===== config.mk =====
export PLATFORM = ihp-sg13g2
export DESIGN_NAME = pipe_ctrl
export DESIGN_NICKNAME = d
export VERILOG_FILES = /design/src/rtl/pipe_ctrl.sv
export SDC_FILE = /design/constraint.sdc
export NUM_CORES = 1
export LEC_CHECK = 0
export CORE_MARGIN = 24
export CORE_UTILIZATION = 45
export DETAILED_ROUTE_END_ITERATION = 10
export DONT_BUFFER_PORTS = 1
export PLACE_DENSITY = 0.71
export SLEW_MARGIN = 25
export SYNTH_ARGS = -nofsm -noshare
export SYNTH_HDL_FRONTEND = slang
export SYNTH_SLANG_ARGS = --single-unit

===== constraint.sdc =====
create_clock -name clk -period 4.3 [get_ports clk]
set_input_delay 0.645 -clock clk [delete_from_list [all_inputs] [get_ports clk]]
set_output_delay 0.645 -clock clk [all_outputs]
set_load 0.05 [all_outputs]

===== src/rtl/pipe_ctrl.sv =====
// pipe_ctrl: pipeline sequencer for a 5-stage core (IF/ID/EX/MEM/WB).
// Produces per-stage stall, bubble and flush controls for three cases:
//   - load-use hazards that forwarding cannot cover,
//   - data-memory wait states,
//   - taken-branch squashes.
// It also detects data-memory timeouts and keeps saturating stall/flush counters.
//
// State and counters are registered. The control outputs are combinational
// from the current state and inputs, so a stall applies in the same cycle the
// hazard is seen. While rst is high, every control output is held at 0.
//
// Handshake with data memory: i_mem_req marks an access outstanding in MEM.
// The access completes in the cycle where i_mem_req and i_mem_ready are both 1.
// i_mem_ready with no request is ignored in RUN.
module pipe_ctrl #(
  parameter int MEM_TIMEOUT = 255,
  parameter int CNT_W       = 32
) (
  input  logic             clk,
  input  logic             rst,
  input  logic [4:0]       i_ra_addr_if_id,
  input  logic [4:0]       i_rb_addr_if_id,
  input  logic             i_ra_used_if_id,
  input  logic             i_rb_used_if_id,
  input  logic [4:0]       i_rd_addr_id_ex,
  input  logic             i_is_load_id_ex,
  input  logic             i_branch_taken,
  input  logic             i_mem_req,
  input  logic             i_mem_ready,
  output logic             o_stall_pc,
  output logic             o_stall_if_id,
  output logic             o_stall_id_ex,
  output logic             o_stall_ex_mem,
  output logic             o_bubble_id_ex,
  output logic             o_bubble_mem_wb,
  output logic             o_flush_if_id,
  output logic             o_flush_id_ex,
  output logic             o_mem_fault,
  output logic [CNT_W-1:0] o_stall_cycles,
  output logic [CNT_W-1:0] o_flush_count,
  output logic [1:0]       o_state
);

  typedef enum logic [1:0] {
    ST_RUN      = 2'd0,
    ST_MEM_WAIT = 2'd1,
    ST_FAULT    = 2'd2
  } state_t;

  localparam logic [15:0]      TIMEOUT = 16'(MEM_TIMEOUT);
  localparam logic [CNT_W-1:0] CNT_MAX = {CNT_W{1'b1}};

  state_t           r_state;
  logic [15:0]      r_wait_cnt;
  logic [CNT_W-1:0] r_stall_cycles;
  logic [CNT_W-1:0] r_flush_count;

  logic w_lu;
  logic w_mw;
  logic w_freeze;
  logic w_dispatch;
  logic w_flush_evt;

  logic w_stall_pc;
  logic w_stall_if_id;
  logic w_stall_id_ex;
  logic w_stall_ex_mem;
  logic w_bubble_id_ex;
  logic w_bubble_mem_wb;
  logic w_flush_if_id;
  logic w_flush_id_ex;
  logic w_mem_fault;

  // Hazard terms from the current inputs.
  always_comb begin
    w_lu = i_is_load_id_ex && (i_rd_addr_id_ex != 5'd0) &&
           ((i_ra_used_if_id && (i_rd_addr_id_ex == i_ra_addr_if_id)) ||
            (i_rb_used_if_id && (i_rd_addr_id_ex == i_rb_addr_if_id)));
    w_mw = i_mem_req && !i_mem_ready;
  end

  // Control decode.
  // Freeze: a new wait in RUN, or an unfinished wait in MEM_WAIT.
  // Dispatch: a RUN cycle with no wait, or the ready cycle that ends a wait
  // (a pending branch or load-use hazard is acted on in that same cycle).
  always_comb begin
    w_freeze        = 1'b0;
    w_dispatch      = 1'b0;
    w_flush_evt     = 1'b0;
    w_stall_pc      = 1'b0;
    w_stall_if_id   = 1'b0;
    w_stall_id_ex   = 1'b0;
    w_stall_ex_mem  = 1'b0;
    w_bubble_id_ex  = 1'b0;
    w_bubble_mem_wb = 1'b0;
    w_flush_if_id   = 1'b0;
    w_flush_id_ex   = 1'b0;
    w_mem_fault     = 1'b0;
    if (!rst) begin
      w_freeze   = ((r_state == ST_RUN) && w_mw) ||
                   ((r_state == ST_MEM_WAIT) && !i_mem_ready);
      w_dispatch = ((r_state == ST_RUN) && !w_mw) ||
                   ((r_state == ST_MEM_WAIT) && i_mem_ready);
      if (r_state == ST_FAULT) begin
        w_mem_fault     = 1'b1;
        w_flush_if_id   = 1'b1;
        w_flush_id_ex   = 1'b1;
        w_bubble_mem_wb = 1'b1;
      end else if (w_freeze) begin
        w_stall_pc      = 1'b1;
        w_stall_if_id   = 1'b1;
        w_stall_id_ex   = 1'b1;
        w_stall_ex_mem  = 1'b1;
        w_bubble_mem_wb = 1'b1;
      end else if (w_dispatch && i_branch_taken) begin
        // A load-use hazard in this cycle is squashed along with the branch shadow.
        w_flush_evt   = 1'b1;
        w_flush_if_id = 1'b1;
        w_flush_id_ex = 1'b1;
      end else if (w_dispatch && w_lu) begin
        w_stall_pc     = 1'b1;
        w_stall_if_id  = 1'b1;
        w_bubble_id_ex = 1'b1;
      end
    end
  end

  // Sequencer state and wait-cycle counter.
  always_ff @(posedge clk or posedge rst) begin
    if (rst) begin
      r_state    <= ST_RUN;
      r_wait_cnt <= 16'd0;
    end else begin
      case (r_state)
        ST_RUN: begin
          if (w_mw) begin
            r_state    <= ST_MEM_WAIT;
            r_wait_cnt <= 16'd1;
          end
        end
        ST_MEM_WAIT: begin
          if (i_mem_ready) begin
            r_state <= ST_RUN;
          end else if (r_wait_cnt == TIMEOUT) begin
            r_state <= ST_FAULT;
          end else begin
            r_wait_cnt <= r_wait_cnt + 16'd1;
          end
        end
        ST_FAULT: begin
          r_state <= ST_RUN;
        end
        default: begin
          r_state <= ST_RUN;
        end
      endcase
    end
  end

  // Saturating performance counters.
  always_ff @(posedge clk or posedge rst) begin
    if (rst) begin
      r_stall_cycles <= '0;
      r_flush_count  <= '0;
    end else begin
      if (w_stall_pc && (r_stall_cycles != CNT_MAX)) begin
        r_stall_cycles <= r_stall_cycles + 1'b1;
      end
      if (w_flush_evt && (r_flush_count != CNT_MAX)) begin
        r_flush_count <= r_flush_count + 1'b1;
      end
    end
  end

  assign o_stall_pc      = w_stall_pc;
  assign o_stall_if_id   = w_stall_if_id;
  assign o_stall_id_ex   = w_stall_id_ex;
  assign o_stall_ex_mem  = w_stall_ex_mem;
  assign o_bubble_id_ex  = w_bubble_id_ex;
  assign o_bubble_mem_wb = w_bubble_mem_wb;
  assign o_flush_if_id   = w_flush_if_id;
  assign o_flush_id_ex   = w_flush_id_ex;
  assign o_mem_fault     = w_mem_fault;
  assign o_stall_cycles  = r_stall_cycles;
  assign o_flush_count   = r_flush_count;
  assign o_state         = r_state;

endmodule


# After elaboration in Yosys (flattened, before gate mapping)
# Cells that the tools add are included.
[word_totals]
inputBits = 23
wordCells = 70
ramBits = 0
rom_bits = 0
n_memories = 0
out_inout_bits = 75
latchBits = 0
register_bits = 82
[op_classes]
mux = 29
add_sub_neg = 3
n_div = 0
shift = 0
mul = 0
n_bitwise = 0
n_eq_ne = 11
n_reduce_logical = 23
order_cmp = 0
[ops]
columns = ["cell", "count"]
rows = [
  ["$add 32x1->32 const B", 2],
  ["$ne 32x32->1 const B", 2],
  ["$mux 16", 3],
  ["$pmux 16 s2", 1],
  ["$mux 1", 21],
  ["$add 16x1->16 const B", 1],
  ["$eq 16x8->1 const B", 1],
  ["$logic_and 1x1->1", 13],
  ["$eq 5x5->1", 2],
  ["$mux 2", 3],
  ["$ne 2x2->1 const B", 3],
  ["$reduce_bool 5->1", 1],
  ["$pmux 2 s2", 1],
  ["$reduce_and 4->1", 1],
  ["$logic_or 1x1->1", 3],
  ["$ne 3x2->1 const B", 1],
  ["$eq 2x1->1 const B", 1],
  ["$eq 2x2->1 const B", 1],
  ["$logic_not 1->1", 2],
  ["$logic_not 2->1", 1],
  ["$reduce_and 2->1", 1],
  ["$reduce_bool 2->1", 1],
]

# Longest topological paths before layout
# Gate-level depths: netlist (run 1).
[depth]
depth_word = 12
depth_mapped = 10

# Least setup slack after synthesis (run 1)
# OpenSTA, ideal clock, no wires.
[synth_timing]
path_kind = "input -> output"
from = "input rst"
to = "output o_bubble_mem_wb"
arrival_time_ps = 2778
path_slack_ps = 877
path_stages = 4
path_buffers = 0
path_cell_list = "inv_1 > nand3_1 > inv_1 > or2_1"
[synth_between]
elab_chain_cells = 1
[synth_lines]
columns = ["element", "line", "text"]
rows = [
  ["start, declared", "20", "input logic rst,"],
  ["$mux 1", "99", "if (!rst) begin"],
  ["end, declared", "35", "output logic o_bubble_mem_wb,"],
]
# No other way between the ends.

# Final worst setup path (run 1)
[layout_timing]
from = "register r_state[1], in the netlist o_state[1]"
to = "output o_flush_id_ex"
[layout_between]
elab_chain_cells = 8
word_cells_on_any_way = 14
classes_between = "eq/ne (2); mux (4); reduce/logical (8)"
[layout_lines]
columns = ["element", "line", "text"]
rows = [
  ["start, declared", "53", "state_t r_state;"],
  ["start signal, assigned", "131", "r_state <= ST_RUN;"],
  ["start signal, assigned", "137", "r_state <= ST_MEM_WAIT;"],
  ["start signal, assigned", "143", "r_state <= ST_RUN;"],
  ["$eq 2x1->1 / $logic_not 2->1 (equally long branches)", "-", ""],
  ["$logic_and 1x1->1, on equally long branches", "103, 102", ""],
  ["$logic_or 1x1->1", "102", "w_dispatch = ((r_state == ST_RUN) && !w_mw) ||"],
  ["$logic_and 1x1->1", "115", "end else if (w_dispatch && i_branch_taken) begin"],
  ["$mux 1", "115", ""],
  ["$mux 1", "109", "end else if (w_freeze) begin"],
  ["$mux 1 *", "104", "if (r_state == ST_FAULT) begin"],
  ["$mux 1 *", "99", ""],
  ["end, declared", "37", "output logic o_flush_id_ex,"],
]
# Mark *: on every way between the ends. The rest lies on a longest branch, timed or not.

==> run metrics, run 1 <==
antenna violations before repair 0; die height 178 um; CP Cell Sequence inv_1 > nor3_1 > or2_1; Seq/Total Area, Yosys 0.532; Setup crit start o_state[1]; Metal4 WL 119 um; Final Critical Period 2640 ps; flop and latch count out of synthesis 82; Syn. warnings 1; Worst Tran Pin Value 857 ps; setup_tns 0 ps; final slew viol count 0; DRC errors left 0; CP max stage delay between 600 and 700 ps; WL Metal2 7410 um; Num CTS Buffers 17; Port-buffer cells 0; Reg2Reg Depth 9; hold buffers post-CTS 0; Clock Sink Count 82; post-DR vias/cell 6.55; Cell variety after synth 34; Crit path required time 3650 ps; Setup Fix Bufs, Post-CTS 0; Slew Limit Headroom 0.658; routed wire length per instance around 32 um; Max FO, Critical Path 6; via count around 2900; Min-Delay Path Class reg -> reg; most frequent cells after synthesis 82 x dfrbpq_1, 49 x xnor2_1, 35 x nand4_1, 35 x nor2_1, 28 x xor2_1; drt first-iter violations ~150; pin count of the biggest net entering global routing 17; GRT overflow 0; Worst-path clk slew roughly 40 ps; peak supply drop roughly 0.0021 V; Max Root-Sink Buffers 2; data arrival time of the critical path ~2000 ps; Placed Area 7490 um2; share of the synthesized area in the top cell type 0.532; RSZ-0062 raised after global routing false; detailed-route wire length 14000 um; Site Rows 33; drt first pass iters 4; Final #Nets 455; worst reg2reg path endpoint o_stall_cycles[8]; RD Place Congestion 0.598; root buf cell buf_4; failing checks fanout limit; Top delay family on crit path simple AND/OR/NAND/NOR gates; synthesized area per cell 18.4 um2; WHS 327 ps; final hold vios 0; ratio of total power to cell area 227 nW/um2; FF-to-FF Start o_state[0]; number of global-route vias before repair 2983; TritonCTS clock tree done; Area growth syn-to-layout 5.31%; Metal3 WL 6480 um; min-delay src r_wait_cnt[5]; n_taps 0; Seq. cell area 4020 um2; first-pass GRT wire length 21900 um; Clock Latency Late Sink about 330 ps; fmax 0.378 GHz; design area between 7000 and 8000 um2; Ports 98; CP max-delay cell nor3_1; initial core utilization 0.469; placeable core area 16100 um2; proportion of layout cells with a drive suffix above 1 0.0563; r2r setup slk 1920 ps; DRT antenna net count 0; Worst Setup End Kind primary output; Mapped Area 7560 um2; WP depth 3; Post-synth top flop dfrbpq_1; element type at the critical path start register; fillers 913; chip width 178 um; Synth area leader dfrbpq_1; Final setup viols 0; Worst setup endpoint o_flush_id_ex; post_cts resized 0; Final period util 0.615; max-fanout violation count 1; Max-Cap Viols 0; most numerous cell in the Yosys netlist dfrbpq_1; syn nets 434; hpwl dp 11100 um; WP buf/inv 1; H-tree levels 4; Inserted Diodes 0; Post-Syn Instances between 400 and 500; status finished with violations; All-Layer GR Usage 0.0625; Lkg Pwr 0.544 uW; CP Class reg -> out; Multi-input gate area 3210 um2; die footprint 31500 um2; Area contributors post-synth dfrbpq_1 53%, xnor2_1 9.4%, xor2_1 5.4%; Final Skew between 4 and 5 ps
-- power by group --
part	total (uW)	internal (uW)	switching (uW)
sequential	1220	1100	122
combinational	85.2	36.5	48.6
clock	496	290	206
total	1810	1430	377
-- cells by family after synthesis --
family,share of synthesized area
flops,0.532
buf+inv,0.0435
simple gates,0.245
compound gates,0.0250
mux,0.00720
xor+xnor,0.148
-- worst min-delay path by stage --
stage                          to  slack [ps]  cells past startpoint
floorplan           r_wait_cnt[7]         270                      2
global placement    r_wait_cnt[7]         290                      2
detailed placement  r_wait_cnt[7]         300                      2
CTS                 r_wait_cnt[5]         320                      2
global route        r_wait_cnt[5]         340                      2
finish              r_wait_cnt[5]         330                      2
-- worst reg2reg max path, stage delays in order, from the launching register on --
cell      delay [ps]
dfrbpq_1         380
or2_1            220
nand3_1          200
inv_1            470
a221oi_1         140
a221oi_1         160
buf_1            200
buf_1            200
nand4_1          170
xnor2_1          130
-- metrics by stage --
stage          setup WS (ps)  total power (uW)  cells  utilization
2_1_floorplan            877              1290    411            -
3_3_place_gp            1830              1320    413        0.465
3_5_place_dp            1760              1320    413        0.465
4_1_cts                 1610              1820    444        0.494
5_1_grt                 1520              1870    444        0.494
6_report                1660              1810    444        0.494
-- state kept, by name (all words and copies together), names as in the netlist --
| register | flops |
|---|---|
| o_stall_cycles | 32 |
| o_flush_count | 32 |
| o_state | 2 |
| r_wait_cnt | 16 |
-- metal layers --
layer	vias up	part of all wire	GRT usage
Metal5	-	0	0
Metal4	0	0.0085	0
Metal3	29	0.46	0.102
Metal2	1345	0.53	0.153
Metal1	1532	-	-
-- area by class of cell --
class | instances | area share
Timing Repair Buffer | 21 | 0.0192
Sequential cell | 82 | 0.505
Clock inverter | 14 | 0.00958
Multi-Input combinational cell | 290 | 0.403
Inverter | 20 | 0.0137
Clock buffer | 17 | 0.0493
-- cells in the final DEF, fill, tap and decap left out, drive strengths merged, types with 6 or more instances in the layout --
| master | netlist | layout |
|---|---|---|
| and2 | 14 | 14 |
| and3 | 7 | 7 |
| and4 | 6 | 6 |
| buf | 19 | 38 |
| dfrbpq | 82 | 82 |
| inv | 20 | 34 |
| nand2 | 23 | 23 |
| nand3 | 24 | 24 |
| nand4 | 35 | 35 |
| nor2 | 35 | 35 |
| nor2b | 6 | 6 |
| nor3 | 19 | 19 |
| nor4 | 10 | 10 |
| or2 | 8 | 8 |
| xnor2 | 49 | 49 |
| xor2 | 28 | 28 |
No activity file was read; power rests on OpenSTA's default activity.
==> run 2, diff against run 1 <==
- ABC_AREA: default -> 1
- clock period: 4.3 -> 2.7 ns (I/O delays scaled with it)
==> run metrics, run 2 <==
Ports 98 (unchanged); DRT antenna net count 0 (unchanged); TritonCTS clock tree done (unchanged); utilization after layout 0.513 (was 0.494); Finished Layout Cells 665 (was 444); Area contributors post-synth dfrbpq_1 47%, nand2_1 9.9%, xnor2_1 6.3% (was dfrbpq_1 53%, xnor2_1 9.4%, xor2_1 5.4%); syn nets 589 (was 434); Final Critical Period 2510 ps; design area 9290 um2 (was 7960 um2); placeable core area 18100 um2 (was 16100 um2); Cells after DPL 612 (was 413); Comb pwr share 0.117 (was 0.047); Final setup viols 0 (unchanged); RD Place Congestion 0.526 (was 0.598); DRC errors left 0 (unchanged); Seq/Total Area, Yosys 0.474 (was 0.532); routed wire length per instance 23.9 um (was 31.5 um); WL Metal2 9000 um (was 7410 um); failing checks fanout limit (unchanged); Synth area leader dfrbpq_1 (unchanged); final hold vios 0 (unchanged); share of the synthesized area in the top cell type 0.474 (was 0.532); Cell variety after synth 28 (was 34); most numerous cell in the Yosys netlist nand2_1 (was dfrbpq_1); Reg power frac 0.609 (was 0.678); flop and latch count out of synthesis 82 (unchanged); element type at the critical path start register (unchanged); die footprint 34300 um2 (was 31500 um2); worst slack, placed -194 ps (was 1760 ps); Inserted Diodes 0 (unchanged); Final period util 0.929; synthesized area per cell 15.0 um2 (was 18.4 um2); Clk pwr share 0.275 (about the same); Post-synth top flop dfrbpq_1 (unchanged); net switching power 612 uW (was 377 uW); chip width 185 um (was 178 um); initial core utilization 0.468 (was 0.469); Clock Sink Count 82 (unchanged); n_taps 0 (unchanged); Area growth syn-to-layout 9.64% (was 5.31%); Worst-path clk slew 40 ps (about the same); Top cell by count, worst path nor3_2; Site Rows 35 (was 33); power consumption 2910 uW (was 1810 uW); CP Cell Sequence nand3_1 > nor3_2 > nand4_1 > nor3_2 > nand4_1 > nor3_2 > nand4_1 > nor3_2 > nand4_1 > nor3_2 > nand3_1 > nand2_2 > buf_2 > buf_2 > nand2_1 > o21ai_1 (was inv_1 > nor3_1 > or2_1); Metal3 WL 6580 um (was 6480 um); Metal4 WL 298 um (was 119 um); commonest cells after routing, fill and taps aside 111 x nand2_1, 87 x inv_1, 79 x dfrbpq_1 (was 82 x dfrbpq_1, 49 x xnor2_1, 35 x nor2_1, 35 x nand4_1, 34 x inv_1); detailed-route wire length 15900 um (was 14000 um); Min-Delay Path Class in -> reg (was reg -> reg); Num CTS Buffers 17 (unchanged); antenna violations before repair 0 (unchanged); Internal 2300 uW (was 1430 uW); All-Layer GR Usage 0.0623 (was 0.0625); ratio of total power to cell area 314 nW/um2 (was 227 nW/um2); Port-buffer cells 0 (unchanged); first-pass GRT wire length 24600 um (was 21900 um); Max-Cap Viols 0 (unchanged); CP max stage delay 210 ps (was 680 ps); RSZ-0062 raised after global routing true (was false); post-DR vias/cell 5.88 (was 6.55); H-tree levels 4 (unchanged); Max Root-Sink Buffers 2 (unchanged); hpwl dp 12200 um (was 11100 um); drt first-iter violations 174 (was 146); Final Skew 5.31 ps (was 4.98 ps); switching part of the total 0.210 (was 0.209); via count 3909 (was 2906); GRT overflow 0 (unchanged); Final WS setup 191 ps (was 1660 ps); peak supply drop 0.00538 V (was 0.00212 V); data arrival time of the critical path 2710 ps (was 2000 ps); leading cell type in the layout, fill and taps excluded nand2_1 (was dfrbpq_1); most frequent cells after synthesis 116 x nand2_1, 82 x dfrbpq_1, 74 x inv_1, 46 x nand3_1, 46 x o21ai_1 (was 82 x dfrbpq_1, 49 x xnor2_1, 35 x nand4_1, 35 x nor2_1, 28 x xor2_1); Final #Nets 675 (was 455); Placed Area 8560 um2 (was 7490 um2); die height 185 um (was 178 um); drt first pass iters 4 (unchanged); Crit path required time 2900 ps (was 3650 ps); fmax about 0.4 GHz; Clock Latency Late Sink 330 ps (about the same); Lkg Pwr 0.592 uW (was 0.544 uW); Worst Tran Pin Value 586 ps (was 857 ps); number of global-route vias before repair 3769 (was 2983); Top delay family on crit path simple AND/OR/NAND/NOR gates (unchanged); WP buf/inv 2 (was 1); Post-Syn Instances 566 (was 411); Slew Limit Headroom 0.766 (was 0.658); pin count of the biggest net entering global routing 17 (unchanged); Syn. warnings 1 (unchanged); root buf cell buf_4 (unchanged); status finished with violations (unchanged); Max FO, Critical Path 8 (was 6); Mapped Area 8470 um2 (was 7560 um2); max-fanout violation count 1 (unchanged); CP Class reg -> reg (was reg -> out); Worst Setup End Kind register (was primary output); proportion of layout cells with a drive suffix above 1 0.0947 (was 0.0563); CP max-delay cell nand4_1 (was nor3_1); final slew viol count 0 (unchanged)
## run 2: final timing paths
kind | start | to | slack (ps) | cells after the start
min reg2reg | r_wait_cnt[6] | r_wait_cnt[6] | 290 | 1
max in group asynchronous | rst | o_stall_cycles[18] | 1220 | 6
max | o_stall_cycles[0] | o_stall_cycles[18] | 190 | 16
max reg2reg | o_stall_cycles[0] | o_stall_cycles[18] | 190 | 16
min in group asynchronous | rst | o_state[0] | 220 | 1
min | i_mem_ready | o_state[1] | 140 | 1
## run 2: per-layer routing
metal / track usage / vias to the layer above / share of wire
Metal5: 0 / - / 0.00057
Metal4: 0.000264 / 4 / 0.019
Metal3: 0.0928 / 82 / 0.41
Metal2: 0.164 / 1759 / 0.57
Metal1: - / 2064 / -
## run 2: stage by stage
stage / setup TNS (ps) / hold WS (ps)
5_1_grt: -525 / 111
4_1_cts: 0 / 124
2_1_floorplan: 0 / 260
6_report: 0 / 137
3_5_place_dp: -3750 / 278
3_3_place_gp: -1910 / 278
## run 2: cells by family (layout without fill, tap and decap cells)
logic type,count (synthesis),after routing,share of synthesized area
AOI/OAI and AO/OA,62,62,0.0679
xor gates and xnor gates,49,49,0.0840
buffers and inverters,95,194,0.0953
and+or+nand+nor,278,278,0.278
DFF,82,82,0.474
## run 2: cell type report
cell class / count / area, um2
Clock inverter: 14 / 76.2
Inverter: 74 / 405
Sequential cell: 82 / 4020
Fill cell: 1032 / 8810
Multi-Input combinational cell: 389 / 3710
Clock buffer: 18 / 399
Timing Repair Buffer: 88 / 677
## run 2: power groups by stage
stage	Clock, uW	Combinational (uW)	Sequential (uW)
6_report	801	340	1770
5_1_grt	872	369	1780
4_1_cts	826	338	1770
3_5_place_dp	0	337	1790
3_3_place_gp	0	327	1790
2_1_floorplan	0	174	1890
## run 2: repair_timing
item | in CTS | in global routing
gates resized for setup | 10 | 16
endpoints found under the setup margin | 39 | 63
pin swaps | 4 | 14
gates cloned | 0 | 0
setup buffers | 3 | 18
hold buffers | 0 | 0
==> run 3, diff against run 2 <==
- CELL_PAD_IN_SITES_DETAIL_PLACEMENT: default -> 1
- CELL_PAD_IN_SITES_GLOBAL_PLACEMENT: default -> 1
- PLACE_DENSITY: 0.71 -> 0.85
==> run metrics, run 3 (synthesis results as in run 2) <==
status finished with violations (unchanged); failing checks fanout limit, setup timing (was fanout limit); Clock Latency Late Sink 330 ps (about the same); Worst-path clk slew 40 ps (about the same); CP Class reg -> reg (unchanged); worst slack, placed -139 ps (was -194 ps); Final period util 1.06 (was 0.929); via count 4416 (was 3909); Finished Layout Cells 721 (was 665); Reg2Reg Depth 31 (was 16); chip width 185 um (unchanged); DRC errors left 0 (unchanged); Metal4 WL 999 um (was 298 um); routed wire length per instance 29.7 um (was 23.9 um); Final setup viols 4 (was 0); post-DR vias/cell 6.12 (was 5.88); peak supply drop 0.00451 V (was 0.00538 V); GRT overflow 0 (unchanged); Ports 98 (unchanged); All-Layer GR Usage 0.0754 (was 0.0623); Cells after DPL 618 (was 612); root buf cell buf_4 (unchanged); fillers 1261 (was 1032); hold buffers post-CTS 0 (unchanged); RSZ-0062 raised after global routing true (unchanged); Placed Area 8610 um2 (was 8560 um2); max-fanout violation count 1 (unchanged); Final Skew 6.84 ps (was 5.31 ps); proportion of layout cells with a drive suffix above 1 0.178 (was 0.0947); drt first pass iters 4 (unchanged); data arrival time of the critical path 3070 ps (was 2710 ps); FF-to-FF Start o_flush_count[0] (was o_stall_cycles[0]); pin count of the biggest net entering global routing 17 (unchanged); Port-buffer cells 0 (unchanged); H-tree levels 4 (unchanged); Setup crit start o_flush_count[0] (was o_stall_cycles[0]); Max-Cap Viols 0 (unchanged); initial core utilization 0.468 (unchanged); Lkg Pwr 0.473 uW (was 0.592 uW); number of global-route vias before repair 4258 (was 3769); design area 10100 um2 (was 9290 um2); Site Rows 35 (unchanged); Max Root-Sink Buffers 2 (unchanged); commonest cells after routing, fill and taps aside 115 x buf_1, 87 x inv_1, 77 x dfrbpq_1 (was 111 x nand2_1, 87 x inv_1, 79 x dfrbpq_1); hpwl dp 13900 um (was 12200 um); r2r setup slk -160 ps (was 190 ps); Slew Limit Headroom 0.758 (was 0.766); fmax 0.350 GHz (was 0.399 GHz); final hold vios 0 (unchanged); first-pass GRT wire length 29700 um (was 24600 um); Final #Nets 731 (was 675); Top cell by count, worst path buf_1 (was nor3_2); CP max stage delay 200 ps (was 210 ps); setup_tns -267 ps (was 0 ps); leading cell type in the layout, fill and taps excluded buf_1 (was nand2_1); Seq. cell area 4030 um2 (was 4020 um2); Worst setup endpoint o_flush_count[14] (was o_stall_cycles[18]); n_taps 0 (unchanged); Inserted Diodes 0 (unchanged); Min-Delay Path Class in -> reg (unchanged); Area growth syn-to-layout 18.7% (was 9.64%); Metal3 WL 7680 um (was 6580 um); die height 185 um (unchanged); RD Place Congestion 0.532 (was 0.526); placeable core area 18100 um2 (unchanged); die footprint 34300 um2 (unchanged); element type at the critical path start register (unchanged); Top delay family on crit path buffers and inverters (was simple AND/OR/NAND/NOR gates); drt first-iter violations 273 (was 174); Final WS setup -155 ps (was 191 ps); detailed-route wire length 21400 um (was 15900 um); Max FO, Critical Path 2 (was 8); Crit path required time 2920 ps (was 2900 ps); WP buf/inv 18 (was 2); Worst Setup End Kind register (unchanged); worst reg2reg path endpoint o_flush_count[14] (was o_stall_cycles[18]); final slew viol count 0 (unchanged); antenna violations before repair 0 (unchanged); DRT antenna net count 0 (unchanged); WP depth 31 (was 16); Multi-input gate area 3870 um2 (was 3710 um2); ratio of total power to cell area 296 nW/um2 (was 314 nW/um2); CP max-delay cell dfrbpq_2 (was nand4_1); WL Metal2 12700 um (was 9000 um); Worst Tran Pin Value 607 ps (was 586 ps); Final Critical Period 2860 ps (was 2510 ps); Clock Sink Count 82 (unchanged); TritonCTS clock tree done (unchanged); Num CTS Buffers 17 (unchanged)
run 3: what timing repair did:
action	4_1_cts	5_1_grt
setup buffers	25	59
setup endpoints to repair	39	56
pin swaps	2	21
resized for setup	12	92
run 3: area by class of cell:
cell class | instances | area share
Sequential cell | 82 | 0.401
Multi-Input combinational cell | 389 | 0.385
Timing Repair Buffer | 144 | 0.127
Inverter | 74 | 0.0403
Clock buffer | 18 | 0.0397
Clock inverter | 14 | 0.00758
run 3: power by group:
group | switching (uW) | internal [uW]
clock | 349 | 466
sequential | 31.5 | 1750
combinational | 273 | 111
run 3: metrics by stage:
stage / hold WS, ps / power, uW / utilization
after floorplan: 260 / 2070 / -
after global placement: 272 / 2120 / 0.476
after detailed placement: 281 / 2140 / 0.476
after CTS: 112 / 2950 / 0.515
after global routing: 98.5 / 3080 / 0.555
final: 133 / 2980 / 0.555
run 3: how the worst min path moves through the flow:
| stage | start | to | slack [ps] | cells past startpoint |
|---|---|---|---|---|
| after floorplan | r_wait_cnt[6] | r_wait_cnt[6] | 260 | 1 |
| after global placement | r_wait_cnt[6] | r_wait_cnt[6] | 270 | 1 |
| after CTS | i_mem_ready | o_state[1] | 110 | 1 |
| after detailed placement | r_wait_cnt[7] | r_wait_cnt[7] | 280 | 2 |
| final | i_mem_ready | o_state[1] | 130 | 1 |
| after global routing | i_mem_ready | o_state[1] | 100 | 1 |
run 3: layer usage:
metal / up-vias / part of all wire / track usage
Metal4: 2 / 0.047 / 0.00145
Metal2: 2104 / 0.59 / 0.212
Metal3: 126 / 0.36 / 0.101
Metal5: - / 0.000093 / 0
Metal1: 2184 / - / -
